### config.mk
export PLATFORM = asap7
export DESIGN_NAME = rf_scoreboard_flat
export DESIGN_NICKNAME = d
export VERILOG_FILES = /design/src/rtl/rf_scoreboard_if.sv /design/src/rtl/rf_scoreboard.sv /design/src/flat_wrapper.sv
export SDC_FILE = /design/constraint.sdc
export NUM_CORES = 1
export LEC_CHECK = 0
export ABC_AREA = 1
export BUFFER_PORTS_ARGS = -buffer_cell BUFx2_ASAP7_75t_R
export CAP_MARGIN = 20
export CORE_ASPECT_RATIO = 1.5
export CORE_MARGIN = 2.5
export CORE_UTILIZATION = 47
export CORNER = BC
export CTS_BUF_LIST = BUFx2_ASAP7_75t_R BUFx4_ASAP7_75t_R BUFx8_ASAP7_75t_R
export DETAILED_ROUTE_END_ITERATION = 8
export MAX_ROUTING_LAYER = M5
export PLACE_DENSITY_LB_ADDON = 0.08
export SLEW_MARGIN = 20
export SYNTH_ARGS = -nofsm -noshare
export SYNTH_HDL_FRONTEND = slang
export SYNTH_SLANG_ARGS = --single-unit
### constraint.sdc
# times in ps, capacitances in fF
create_clock -name clk -period 370 [get_ports clk]
set_input_delay 18.5 -clock clk [delete_from_list [all_inputs] [get_ports clk]]
set_output_delay 18.5 -clock clk [all_outputs]
set_load 3 [all_outputs]
### src/rtl/rf_scoreboard_if.sv
// Decode/write-back bundle for the scoreboarded register file.
// The master side is the pipeline (decode plus write-back); the slave side is the register file.
interface rf_scoreboard_if #(
  parameter int unsigned DATA_W = 16,
  parameter int unsigned ADDR_W = 4
);
  logic [ADDR_W-1:0] p0_addr;
  logic [ADDR_W-1:0] p1_addr;
  logic              re0;
  logic              re1;
  logic [DATA_W-1:0] p0;
  logic [DATA_W-1:0] p1;
  logic              iss_en;
  logic [ADDR_W-1:0] iss_addr;
  logic              iss_full;
  logic [ADDR_W-1:0] dst_addr;
  logic [DATA_W-1:0] dst;
  logic              we;
  logic              busy0;
  logic              busy1;
  logic              hlt;

  modport master (
    output p0_addr, p1_addr, re0, re1, iss_en, iss_addr, dst_addr, dst, we, hlt,
    input  p0, p1, iss_full, busy0, busy1
  );

  modport slave (
    input  p0_addr, p1_addr, re0, re1, iss_en, iss_addr, dst_addr, dst, we, hlt,
    output p0, p1, iss_full, busy0, busy1
  );
endinterface

### src/rtl/rf_scoreboard.sv
// Two-read/one-write register file with registered, write-bypassed reads and a per-register
// outstanding-write counter that drives decode's hazard stalls. R0 is hardwired to zero.
module rf_scoreboard #(
  parameter int unsigned DATA_W = 16,
  parameter int unsigned ADDR_W = 4,
  parameter int unsigned CNT_W  = 2
) (
  input logic               clk,
  input logic               rst,
  rf_scoreboard_if.slave    bus
);
  localparam int unsigned Depth = 2 ** ADDR_W;
  localparam logic [CNT_W-1:0] CntMax = {CNT_W{1'b1}};

  logic [DATA_W-1:0] mem_q [Depth];
  logic [CNT_W-1:0]  cnt_q [Depth];
  logic [CNT_W-1:0]  cnt_d [Depth];
  logic [DATA_W-1:0] p0_q, p1_q;
  logic [DATA_W-1:0] rd0_val, rd1_val;
  logic              hlt_q;
  logic              iss_full;

  function automatic logic [DATA_W-1:0] read_val(input logic [ADDR_W-1:0] addr,
                                                 input logic              we,
                                                 input logic [ADDR_W-1:0] dst_addr,
                                                 input logic [DATA_W-1:0] dst,
                                                 input logic [DATA_W-1:0] mem_val);
    if (addr == '0) begin
      return '0;
    end else if (we && dst_addr == addr) begin
      return dst;
    end else begin
      return mem_val;
    end
  endfunction

  // A write-back landing on a saturated register frees a slot in the same cycle.
  always_comb begin
    iss_full = bus.iss_en && (bus.iss_addr != '0) && (cnt_q[bus.iss_addr] == CntMax) &&
               !(bus.we && bus.dst_addr == bus.iss_addr);
  end

  always_comb begin
    bus.busy0 = (bus.p0_addr != '0) && (cnt_q[bus.p0_addr] != '0) &&
                !(bus.we && bus.dst_addr == bus.p0_addr && cnt_q[bus.p0_addr] == CNT_W'(1));
    bus.busy1 = (bus.p1_addr != '0) && (cnt_q[bus.p1_addr] != '0) &&
                !(bus.we && bus.dst_addr == bus.p1_addr && cnt_q[bus.p1_addr] == CNT_W'(1));
    bus.iss_full = iss_full;
    bus.p0       = p0_q;
    bus.p1       = p1_q;
  end

  always_comb begin
    rd0_val = read_val(bus.p0_addr, bus.we, bus.dst_addr, bus.dst, mem_q[bus.p0_addr]);
    rd1_val = read_val(bus.p1_addr, bus.we, bus.dst_addr, bus.dst, mem_q[bus.p1_addr]);
  end

  always_comb begin
    for (int r = 0; r < Depth; r++) begin
      logic inc, dec;
      cnt_d[r] = cnt_q[r];
      inc = bus.iss_en && (bus.iss_addr == ADDR_W'(r)) && !iss_full;
      dec = bus.we && (bus.dst_addr == ADDR_W'(r)) && (cnt_q[r] != '0);
      if (r == 0) begin
        cnt_d[r] = '0;
      end else if (inc && !dec) begin
        cnt_d[r] = cnt_q[r] + CNT_W'(1);
      end else if (dec && !inc) begin
        cnt_d[r] = cnt_q[r] - CNT_W'(1);
      end
    end
  end

  always_ff @(posedge clk) begin
    if (rst) begin
      for (int r = 0; r < Depth; r++) begin
        mem_q[r] <= '0;
        cnt_q[r] <= '0;
      end
      p0_q  <= '0;
      p1_q  <= '0;
      hlt_q <= 1'b0;
    end else begin
      if (bus.we && bus.dst_addr != '0) begin
        mem_q[bus.dst_addr] <= bus.dst;
      end
      if (bus.re0) begin
        p0_q <= rd0_val;
      end
      if (bus.re1) begin
        p1_q <= rd1_val;
      end
      for (int r = 0; r < Depth; r++) begin
        cnt_q[r] <= cnt_d[r];
      end
      hlt_q <= bus.hlt;
    end
  end

`ifndef SYNTHESIS
  // Register dump on the rising edge of halt; observation only.
  always_ff @(posedge clk) begin
    if (!rst && bus.hlt && !hlt_q) begin
      for (int r = 1; r < Depth; r++) begin
        $display("R%0d = %h", r, mem_q[r]);
      end
    end
  end
`endif
endmodule

### src/flat_wrapper.sv
// flat-port wrapper written by rule: the top's interface ports become plain ports
module rf_scoreboard_flat 
#(
  parameter int unsigned DATA_W = 16,
  parameter int unsigned ADDR_W = 4,
  parameter int unsigned CNT_W  = 2
)
  (clk, rst, bus_p0_addr, bus_p1_addr, bus_re0, bus_re1, bus_iss_en, bus_iss_addr, bus_dst_addr, bus_dst, bus_we, bus_hlt, bus_p0, bus_p1, bus_iss_full, bus_busy0, bus_busy1);
  rf_scoreboard_if #(.DATA_W(DATA_W), .ADDR_W(ADDR_W)) bus_i ();
  input logic clk;
  input logic rst;
  input wire logic [$bits(bus_i.p0_addr)-1:0] bus_p0_addr;
  input wire logic [$bits(bus_i.p1_addr)-1:0] bus_p1_addr;
  input wire logic [$bits(bus_i.re0)-1:0] bus_re0;
  input wire logic [$bits(bus_i.re1)-1:0] bus_re1;
  input wire logic [$bits(bus_i.iss_en)-1:0] bus_iss_en;
  input wire logic [$bits(bus_i.iss_addr)-1:0] bus_iss_addr;
  input wire logic [$bits(bus_i.dst_addr)-1:0] bus_dst_addr;
  input wire logic [$bits(bus_i.dst)-1:0] bus_dst;
  input wire logic [$bits(bus_i.we)-1:0] bus_we;
  input wire logic [$bits(bus_i.hlt)-1:0] bus_hlt;
  output wire logic [$bits(bus_i.p0)-1:0] bus_p0;
  output wire logic [$bits(bus_i.p1)-1:0] bus_p1;
  output wire logic [$bits(bus_i.iss_full)-1:0] bus_iss_full;
  output wire logic [$bits(bus_i.busy0)-1:0] bus_busy0;
  output wire logic [$bits(bus_i.busy1)-1:0] bus_busy1;
  assign bus_i.p0_addr = bus_p0_addr;
  assign bus_i.p1_addr = bus_p1_addr;
  assign bus_i.re0 = bus_re0;
  assign bus_i.re1 = bus_re1;
  assign bus_i.iss_en = bus_iss_en;
  assign bus_i.iss_addr = bus_iss_addr;
  assign bus_i.dst_addr = bus_dst_addr;
  assign bus_i.dst = bus_dst;
  assign bus_i.we = bus_we;
  assign bus_i.hlt = bus_hlt;
  assign bus_p0 = bus_i.p0;
  assign bus_p1 = bus_i.p1;
  assign bus_iss_full = bus_i.iss_full;
  assign bus_busy0 = bus_i.busy0;
  assign bus_busy1 = bus_i.busy1;
  rf_scoreboard #(.DATA_W(DATA_W), .ADDR_W(ADDR_W), .CNT_W(CNT_W)) u_core (.clk(clk), .rst(rst), .bus(bus_i));
endmodule
==> impl_metrics.csv, run 1 <==
group,metric,value,unit
detailed_routing,dr.first_iter.drc_count,639,
placed_design,gp_routability_congestion,0.678,
finish,most_frequent_standard_cell_in_the_layout_excluding_fill_and_tap_cells,"INVx1_ASAP7_75t_R",
timing,maxClockFrequency,3240,MHz
clock_tree,cts_tree,"built",
hold_path,tightest_hold_check_type,"input port to register",
timing,finalSetupViolCount,0,
logic_synthesis,postSynthNetCount,2334,
clock_tree,cts.sink_count,302,
detailed_routing,drc,0,
clock_tree,total_cts_buffers,36,
timing,period_needed,309,ps
critical_path,kind_of_launch_point_of_the_worst_setup_path,"input port",
finish,final.fill_count,3127,
detailed_routing,wl_per_cell,3.55,µm
floorplanning,num_rows,108,
global_route,globalRoute.totalOverflow,0,
placed_design,port_buffers,72,
critical_path,critPathMaxFanout,63,
timing,worstMarginPinSlew,236,ps
pwr,powerDensity,9960,mW/mm²
global_route,grt_pass1_vias,19600,
logic_synthesis,postSynthCellCount,2295,
pwr,fin_total_pwr,2.84,mW
finish,finalNetCount,2325,
timing,min_period_over_period,83.4,%
logic_synthesis,yosysSeqAreaShare,32.3,%
timing,hold_violations,0,
clock_tree,clockRootBuffer,"BUFx8_ASAP7_75t_R",
timing,slew_violations,0,
timing,slew_headroom,26.2,%
logic_synthesis,count_of_state_elements_after_synthesis,302,
detailed_routing,avgViaCountPerCell,8.95,
floorplanning,die_height,34.5,µm
finish,postLayoutCellArea,285,µm²
finish,register_area,88.1,µm²
timing,rsz0062_at_grt,"false",
placed_design,dpl.hpwl,5760,µm
floorplanning,effective_utilization_at_floorplan,47.7,%
pwr,vdd_drop_max,2840,µV
pwr,power_leakage,170,nW
clock_tree,worstSkewPairLatency,65,ps
timing,fin_setup_tns,0,ps
floorplanning,floorplan.die_area,851,µm²
critical_path,worst-setup-path-type,"input port to output pin",
timing,finalClockSkew,4.77,ps
logic_synthesis,netlist_area,273,µm²
global_route,global_route.usage.total,15.7,%
floorplanning,top_level_ports,74,
finish,area_growth_syn_to_layout,4.48,%
clock_tree,cts_htree_levels,2,
logic_synthesis,synthDistinctLibCells,35,
global_route,first_pass_grt_wire_length,12600,µm
placed_design,placement.cell_area,272,µm²
detailed_routing,vias,22600,
run,maxCapViolCount,0,
global_route,grt_start_max_net_pins,81,
critical_path,cp_data_arrival_time,290,ps
logic_synthesis,post_synth.cell_area_avg,0.119,µm²
floorplanning,core_area,572,µm²
finish,fraction_of_layout_cells_with_a_size_suffix_above_1,20.4,%
finish,footprint_of_the_multi_input_gates,151,µm²
critical_path,critical_path.endpoint_type,"output pin",
floorplanning,die-width,24.7,µm
clock_tree,cts-root-to-sink-buffers,3,
outcome,status,"completed",
detailed_routing,drtAntennaViolNets,0,
detailed_routing,firstDrtPassIters,6,
detailed_routing,routed_wirelength,8980,µm
finish,antennaDiodeCount,0,
logic_synthesis,async_flop_share,0,%
critical_path,worst-endpoint-required,352,ps
logic_synthesis,synth_flop_cell,"DFFHQNx1_ASAP7_75t_R",
clock_tree,cts.reportedPaths.clkPinSlew,12,ps
finish,commonest_cells_after_routing_fill_and_taps_aside,"INVx1_ASAP7_75t_R, DFFHQNx1_ASAP7_75t_R, AO32x1_ASAP7_75t_R",
logic_synthesis,yosysWarningCount,1,
[synth_stat cells (2+ instances only)]
library cell	instances	share of area, %
AOI21x1_ASAP7_75t_R	139	5.9
OA21x2_ASAP7_75t_R	160	6.0
XNOR2x2_ASAP7_75t_R	7	0.41
AOI221x1_ASAP7_75t_R	22	1.6
INVx1_ASAP7_75t_R	380	6.1
NOR2x1_ASAP7_75t_R	86	2.8
AND4x1_ASAP7_75t_R	7	0.26
OAI21x1_ASAP7_75t_R	158	6.8
AOI22x1_ASAP7_75t_R	4	0.21
NAND3x1_ASAP7_75t_R	16	0.94
INVx2_ASAP7_75t_R	2	0.043
OR3x1_ASAP7_75t_R	3	0.096
DFFHQNx1_ASAP7_75t_R	302	32
XOR2x2_ASAP7_75t_R	5	0.29
NOR2x2_ASAP7_75t_R	4	0.21
BUFx2_ASAP7_75t_R	191	5.1
AND3x1_ASAP7_75t_R	17	0.55
AO21x1_ASAP7_75t_R	187	6.0
BUFx3_ASAP7_75t_R	12	0.39
BUFx12f_ASAP7_75t_R	4	0.39
BUFx6f_ASAP7_75t_R	3	0.16
OAI22x1_ASAP7_75t_R	4	0.21
AO32x1_ASAP7_75t_R	262	11
AO221x1_ASAP7_75t_R	50	2.7
NAND2x1_ASAP7_75t_R	195	6.3
AO22x1_ASAP7_75t_R	7	0.34
OA211x2_ASAP7_75t_R	37	1.6
AND2x2_ASAP7_75t_R	23	0.74
AOI211x1_ASAP7_75t_R	2	0.13
[power breakdown]
part | switching (mW) | leakage [nW] | internal [mW]
sequential | 0.0172 | 49.7 | 1.27
combinational | 0.324 | 113 | 0.184
clock | 0.473 | 7.40 | 0.571
[stage by stage]
| step | hold WS [ps] | std cells | setup slack (ps) | util (%) |
|---|---|---|---|---|
| floorplan | 20.8 | 2295 | 136 | - |
| global placement | 43.2 | 2419 | 83.2 | 47.6 |
| finish | 3.85 | 2527 | 61.5 | 49.8 |
| global route | 0.871 | 2527 | 58.8 | 49.8 |
| CTS | 0.0187 | 2525 | 65.8 | 49.7 |
| detailed placement | 43.2 | 2419 | 81.2 | 47.6 |
[flip-flops by register name, summed over array words and instances, names as in the netlist]
| signal | count |
|---|---|
| u_core.bus.p0 | 16 |
| u_core.mem_q | 240 |
| u_core.bus.p1 | 16 |
| u_core.cnt_q | 30 |
[critical path, stage by stage]
cell	delay (ps)
BUFx2_ASAP7_75t_R	30
BUFx3_ASAP7_75t_R	34
NOR2x2_ASAP7_75t_R	16
BUFx6f_ASAP7_75t_R	30
AO32x1_ASAP7_75t_R	43
AO22x1_ASAP7_75t_R	23
AO21x1_ASAP7_75t_R	17
AO21x1_ASAP7_75t_R	19
BUFx2_ASAP7_75t_R	20
[kinds of logic (layout without fill, tap and decap cells)]
family          after synthesis  count (layout)  synth area share (%)
simple gates                354             354                  12.0
flops                       302             302                  32.3
buf+inv                     595             611                  12.3
compound gates             1032            1032                  42.7
xor+xnor                     12              12                 0.706
[metal layers]
| layer | GRT usage (%) | up-vias | wire length (µm) |
|---|---|---|---|
| M1 | - | 8104 | - |
| M5 | 3.05 | 0 | 333 |
| M7 | - | - | 0 |
| M4 | 3.31 | 200 | 1030 |
| M3 | 27.6 | 1712 | 4760 |
| M6 | - | 0 | 0 |
| M2 | 24.1 | 12600 | 2850 |
[area by class of cell]
| class | count | share of cell area, % |
|---|---|---|
| Clock buffer | 57 | 2.96 |
| Clock inverter | 6 | 0.174 |
| Multi-Input combinational cell | 1398 | 53.0 |
| Timing Repair Buffer | 164 | 4.71 |
| Tap cell | 216 | 2.21 |
| Inverter | 384 | 5.97 |
| Sequential cell | 302 | 30.9 |
[path summary, 6_finish.rpt]
path | from | to | slack [ps] | depth (start not counted)
min | bus_re1 | u_core.bus.p1[1]$_SDFFE_PP0P_ | 4 | 5
min reg2reg | u_core.cnt_q[1][1]$_SDFFE_PP0P_ | u_core.cnt_q[1][1]$_SDFFE_PP0P_ | 43 | 1
max reg2reg | u_core.cnt_q[3][0]$_SDFFE_PP0P_ | u_core.cnt_q[2][1]$_SDFFE_PP0P_ | 91 | 11
max | bus_p1_addr[1] | bus_busy1 | 61 | 9
[timing repair]
item / 4_1_cts / 5_1_grt
gates resized for setup: 0 / 0
hold endpoints to repair: 256 / 1
hold buffers: 43 / 1
setup buffers: 0 / 0
Note: power is estimated with default switching activity, not from simulation.
==> inputs of run 2 (changes only) <==
clock period = 250 ps   (was 370 ps; I/O delays follow)
==> run 2 against run 1 <==
The run now ends with setup timing unresolved. Largest cell class unchanged. Cell area rose by 4.1%. Core utilization increased by 2.1 points. Flip-flop and latch count stayed put. Register-to-register slack worse by 70 ps. Critical path depth down 1. Clock power rose by 51%. Final cell count is 4.6% higher. Clock skew rose by 0.61 ps. Setup slack lost 62 ps. Global-route usage rose by 0.38 points. Via count up 3.3%. Critical path type is now register to output pin.
==> impl_metrics.csv, run 2 (same netlist as run 1, synthesis figures left out) <==
group,metric,value,unit
critical_path,worst_setup_path_start,"u_core.cnt_q[15][0]$_SDFFE_PP0P_",
placed_design,placedCellCount,2495,
timing,finalClockSkew,5.38,ps
critical_path,cp_data_arrival_time,238,ps
floorplanning,floorplan.die_area,851,µm²
critical_path,crit_path_cell_trace,"BUFx6f, AO21x1, AO21x1, OA211x2, AOI211x1, OAI21x1, NAND2x1, BUFx3",
finish,largest_register_ff_count,240,
global_route,global_route.usage.total,16.1,%
finish,finalNetCount,2448,
global_route,grt_start_max_net_pins,81,
floorplanning,num_rows,108,
finish,layoutNonFillerInstCount,2644,
critical_path,cpMaxStageDelayCell,"DFFHQNx1_ASAP7_75t_R",
global_route,globalRoute.totalOverflow,0,
critical_path,worst-setup-path-type,"register to output pin",
timing,maxClockFrequency,4000,MHz
pwr,power_leakage,185,nW
finish,antennaDiodeCount,0,
detailed_routing,dr.first_iter.drc_count,570,
critical_path,regToRegStartpoint,"u_core.cnt_q[7][1]$_SDFFE_PP0P_",
timing,finalHoldWorstSlack,3.42,ps
global_route,first_pass_grt_wire_length,12900,µm
finish,area_growth_syn_to_layout,8.81,%
floorplanning,effective_utilization_at_floorplan,47.7,%
finish,postLayoutCellArea,297,µm²
clock_tree,cts-root-to-sink-buffers,3,
timing,finalSetupViolCount,1,
critical_path,worst_path_dominant_cell_family,"compound AO/OA/AOI/OAI gates",
clock_tree,cts.reportedPaths.clkPinSlew,12,ps
finish,commonest_cells_after_routing_fill_and_taps_aside,"INVx1_ASAP7_75t_R, DFFHQNx1_ASAP7_75t_R, AO32x1_ASAP7_75t_R",
critical_path,worst_path_most_repeated_cell,"AO21x1_ASAP7_75t_R",
clock_tree,clockRootBuffer,"BUFx8_ASAP7_75t_R",
timing,rsz0062_at_grt,"true",
finish,fraction_of_layout_cells_with_a_size_suffix_above_1,25.0,%
floorplanning,die-width,24.7,µm
critical_path,critPathMaxFanout,5,
detailed_routing,routed_wirelength,9170,µm
finish,reg_top3,"u_core.mem_q x240, u_core.cnt_q x30",
finish,top_register,"u_core.mem_q",
floorplanning,top_level_ports,74,
placed_design,placement.cell_area,280,µm²
hold_path,tightest_hold_check_type,"input port to register",
finish,most_frequent_standard_cell_in_the_layout_excluding_fill_and_tap_cells,"INVx1_ASAP7_75t_R",
placed_design,port_buffers,72,
clock_tree,total_cts_buffers,36,
timing,slew_headroom,51.0,%
timing,hold_violations,0,
clock_tree,cts_tree,"built",
critical_path,slowest_delay,43,ps
clock_tree,cts.sink_count,302,
outcome,status,"finished with violations",
timing,worstMarginPinSlew,157,ps
timing,period_needed,250,ps
detailed_routing,vias,23400,
detailed_routing,firstDrtPassIters,7,
detailed_routing,wl_per_cell,3.47,µm
pwr,powerDensity,14400,mW/mm²
pwr,vdd_drop_max,4830,µV
detailed_routing,wl_m2,2840,µm
critical_path,critical_path.endpoint_type,"output pin",
placed_design,dpl.hpwl,6200,µm
critical_path,worst-endpoint-required,238,ps
timing,slew_violations,0,
placed_design,gp_routability_congestion,0.684,
timing,layout_setup_ws,-0.308,ps
detailed_routing,avgViaCountPerCell,8.84,
floorplanning,core_area,572,µm²
timing,min_period_over_period,100,%
global_route,grt_pass1_vias,20300,
clock_tree,cts_htree_levels,2,
clock_tree,worstSkewPairLatency,66,ps
run,maxCapViolCount,0,
detailed_routing,drc,0,
critical_path,kind_of_launch_point_of_the_worst_setup_path,"register",
detailed_routing,route.m4.wl,1030,µm
finish,final.fill_count,3106,
detailed_routing,drtAntennaViolNets,0,
outcome,failed_checks,"setup timing",
pwr,fin_total_pwr,4.26,mW
detailed_routing,m3WireLength,4970,µm
floorplanning,die_height,34.5,µm
hold_path,holdCritStartpoint,"bus_dst[6]",
critical_path,timing.critical_path.buf_inv,2,
-- run 2: path summary, 6_finish.rpt --
check | endpoint | slack (ps) | cells after the start
max reg2reg | u_core.cnt_q[12][0]$_SDFFE_PP0P_ | 21 | 12
max | bus_busy0 | -0.3 | 8
min reg2reg | u_core.cnt_q[1][1]$_SDFFE_PP0P_ | 44 | 1
min | u_core.bus.p1[6]$_SDFFE_PP0P_ | 3 | 6
-- run 2: through the flow --
step | setup TNS [ps] | setup WS, ps | utilization, %
6_report | -0.308 | -0.308 | 51.9
5_1_grt | -12.3 | -11.5 | 51.9
4_1_cts | -14.7 | -7.46 | 51.3
3_5_place_dp | 0 | 16.5 | 48.9
3_3_place_gp | 0 | 18.4 | 48.9
2_1_floorplan | 0 | 15.7 | -
-- run 2: power breakdown --
part,total [mW],switching (mW),internal (mW)
clock network,1.57,0.680,0.886
registers,1.90,0.0189,1.88
logic,0.801,0.497,0.304
-- run 2: routing by layer --
| layer | GRT usage, % | part of all wire [%] |
|---|---|---|
| M4 | 2.78 | 11 |
| M3 | 29.1 | 54 |
| M5 | 2.81 | 3.5 |
| M7 | - | 0 |
| M2 | 24.5 | 31 |
| M6 | - | 0 |
-- run 2: cell type report --
class,count,area [µm²],share of cell area (%)
inverters,384,17.1,5.78
well taps,216,6.30,2.12
multi-input cells,1398,151,50.9
clock buffers,54,8.73,2.95
repair buffers,287,24.9,8.40
clock inverters,3,0.204,0.0688
flip-flops and latches,302,88.2,29.7
-- run 2: repair_timing --
action	4_1_cts	5_1_grt
setup buffers	5	32
hold buffers	56	0
setup endpoints to repair	3	3
gates resized for setup	15	15
endpoints found under the hold margin	286	0
pin swaps	0	1
-- run 2: worst min-delay path: cells and delay by family --
kind	cells	cell delay, ps
AOI/OAI and AO/OA	3	29
buffers and inverters	3	37
==> inputs of run 3 (changes only) <==
SETUP_SLACK_MARGIN = 10.0   (was unset)
clock period = 210 ps   (was 250 ps; I/O delays follow)
==> run 3 against run 2 <==
The run still ends with setup timing unresolved. Clock skew is 0.46 ps lower. First-iteration DRC count grew 4.7%. Clock power grew 13%. Global-route usage up 0.36 points. Critical path depth rose by 1.
==> impl_metrics.csv, run 3 (same netlist as run 1, synthesis figures left out) <==
group,metric,value,unit
outcome,status,"finished with violations",
outcome,failed_checks,"setup timing",
finish,area_growth_syn_to_layout,13.0,%
timing,slew_violations,0,
finish,reg_top3,"u_core.mem_q x240, u_core.cnt_q x30",
timing,layout_setup_ws,-38.8,ps
detailed_routing,drc,0,
clock_tree,clockRootBuffer,"BUFx8_ASAP7_75t_R",
critical_path,setup.worst_path.end,"bus_busy0",
critical_path,reg2reg_slack,-9,ps
global_route,first_pass_grt_wire_length,13200,µm
detailed_routing,wl_m2,2990,µm
timing,fin_setup_tns,-249,ps
finish,layoutNonFillerInstCount,2725,
detailed_routing,dr.first_iter.drc_count,597,
global_route,grt_pass1_vias,20800,
timing,slew_headroom,45.6,%
global_route,grt_start_max_net_pins,81,
pwr,power_leakage,198,nW
clock_tree,cts.sink_count,302,
floorplanning,effective_utilization_at_floorplan,47.7,%
critical_path,critPathMaxFanout,58,
finish,fraction_of_layout_cells_with_a_size_suffix_above_1,28.4,%
critical_path,timing.critical_path.buf_inv,4,
placed_design,gp_routability_congestion,0.694,
timing,rsz0062_at_grt,"true",
clock_tree,cts.reportedPaths.clkPinSlew,12,ps
clock_tree,cts-root-to-sink-buffers,3,
critical_path,cp_data_arrival_time,238,ps
timing,min_period_over_period,118,%
placed_design,placement.cell_area,291,µm²
timing,finalClockSkew,4.92,ps
timing,period_needed,249,ps
finish,most_frequent_standard_cell_in_the_layout_excluding_fill_and_tap_cells,"INVx1_ASAP7_75t_R",
critical_path,worst_path_dominant_cell_family,"compound AO/OA/AOI/OAI gates",
critical_path,slowest_delay,34,ps
detailed_routing,drtAntennaViolNets,0,
detailed_routing,route.m4.wl,987,µm
finish,largest_register_ff_count,240,
floorplanning,die_height,34.5,µm
detailed_routing,avgViaCountPerCell,8.74,
finish,finish.utilization,53.9,%
detailed_routing,firstDrtPassIters,4,
floorplanning,num_rows,108,
global_route,globalRoute.totalOverflow,0,
placed_design,port_buffers,72,
global_route,global_route.usage.total,16.5,%
detailed_routing,vias,23800,
floorplanning,core_area,572,µm²
finish,finalNetCount,2529,
critical_path,worst_r2r_path_depth,12,
critical_path,worst_setup_path_start,"bus_p0_addr[0]",
placed_design,dpl.hpwl,6440,µm
pwr,vdd_drop_max,6420,µV
critical_path,kind_of_launch_point_of_the_worst_setup_path,"input port",
hold_path,tightest_hold_check_type,"input port to register",
floorplanning,floorplan.die_area,851,µm²
floorplanning,top_level_ports,74,
critical_path,critical_path.reg2reg.endpoint,"u_core.cnt_q[7][0]$_SDFFE_PP0P_",
finish,postLayoutCellArea,308,µm²
critical_path,path_depth,9,
detailed_routing,m3WireLength,5070,µm
clock_tree,cts_tree,"built",
timing,worstMarginPinSlew,174,ps
critical_path,critical_path.endpoint_type,"output pin",
critical_path,crit_path_cell_trace,"BUFx2, INVx2, BUFx24, AO21x1, OA211x2, AOI211x1, OAI21x1, NAND2x1, BUFx3",
critical_path,regToRegStartpoint,"u_core.cnt_q[15][0]$_SDFFE_PP0P_",
critical_path,cpMaxStageDelayCell,"AO21x1_ASAP7_75t_R",
detailed_routing,wl_per_cell,3.44,µm
run,maxCapViolCount,0,
clock_tree,worstSkewPairLatency,65,ps
hold_path,holdCritStartpoint,"bus_re0",
timing,finalSetupViolCount,32,
critical_path,worst-endpoint-required,200,ps
finish,antennaDiodeCount,0,
finish,top_register,"u_core.mem_q",
finish,commonest_cells_after_routing_fill_and_taps_aside,"INVx1_ASAP7_75t_R, DFFHQNx1_ASAP7_75t_R, AO32x1_ASAP7_75t_R",
clock_tree,total_cts_buffers,36,
placed_design,placedCellCount,2576,
clock_tree,cts_htree_levels,2,
detailed_routing,routed_wirelength,9380,µm
pwr,powerDensity,16400,mW/mm²
critical_path,worst-setup-path-type,"input port to output pin",
timing,maxClockFrequency,4020,MHz
floorplanning,die-width,24.7,µm
timing,hold_violations,0,
==> run 3: worst reg2reg max path: stages (launching register included) <==
cell                  delay (ps)
DFFHQNx2_ASAP7_75t_R          44
BUFx3_ASAP7_75t_R             20
BUFx3_ASAP7_75t_R             17
NOR2x1_ASAP7_75t_R            10
OAI21x1_ASAP7_75t_R            8
AOI21x1_ASAP7_75t_R           11
NOR2x1_ASAP7_75t_R            10
AOI21x1_ASAP7_75t_R           14
BUFx6f_ASAP7_75t_R            19
AOI21x1_ASAP7_75t_R           19
NAND2x1_ASAP7_75t_R           14
NAND3x1_ASAP7_75t_R           10
AOI21x1_ASAP7_75t_R           11
==> run 3: routing by layer <==
metal	vias to the layer above	global-route usage, %	part of all wire [%]
M2	13300	25.4	32
M4	200	2.58	11
M1	8506	-	-
M6	0	-	0
M3	1777	29.4	54
M7	-	-	0
M5	0	3.17	3.6
==> run 3: layout make-up <==
type	instances	area, µm²
clock buffer	54	8.22
clock inverter	3	0.204
fill	3215	264
inverter	384	17.7
multi-input combinational	1398	152
sequential	302	88.2
tap	216	6.30
timing repair buffer	368	35.2
==> run 3: per-stage QoR <==
step                      setup WS (ps)  total power, mW  hold WS [ps]
after floorplan                   -2.90             3.04          12.8
after global placement            -14.3             3.28          43.4
after detailed placement          -16.5             3.29          44.0
after CTS                         -49.5             5.04         0.632
after global routing              -43.2             5.15          2.27
final                             -38.8             5.06          5.84
==> run 3: what timing repair did <==
item / CTS / global route
pin swaps: 13 / 51
endpoints found under the hold margin: 285 / 0
cloned: 0 / 0
setup buffers: 10 / 21
hold buffers: 65 / 0
setup endpoints to repair: 33 / 33
resized for setup: 25 / 28
==> run 3: power by group <==
part	leakage [nW]	internal, mW	switching, mW
combinational	141	0.409	0.618
clock	7.05	0.979	0.801
sequential	50.2	2.24	0.0211
==> run 3: worst min-delay path by stage <==
stage | endpoint | slack [ps] | depth (start not counted)
after CTS | u_core.mem_q[8][3]$_SDFFCE_PN0P_ | 0.6 | 4
final | u_core.bus.p0[9]$_SDFFE_PP0P_ | 6 | 5
after global routing | u_core.mem_q[9][3]$_SDFFCE_PN0P_ | 2 | 4
after floorplan | u_core.mem_q[4][0]$_SDFFCE_PN0P_ | 13 | 1
after global placement | u_core.mem_q[13][10]$_SDFFCE_PN0P_ | 43 | 2
after detailed placement | u_core.mem_q[9][6]$_SDFFCE_PN0P_ | 44 | 2
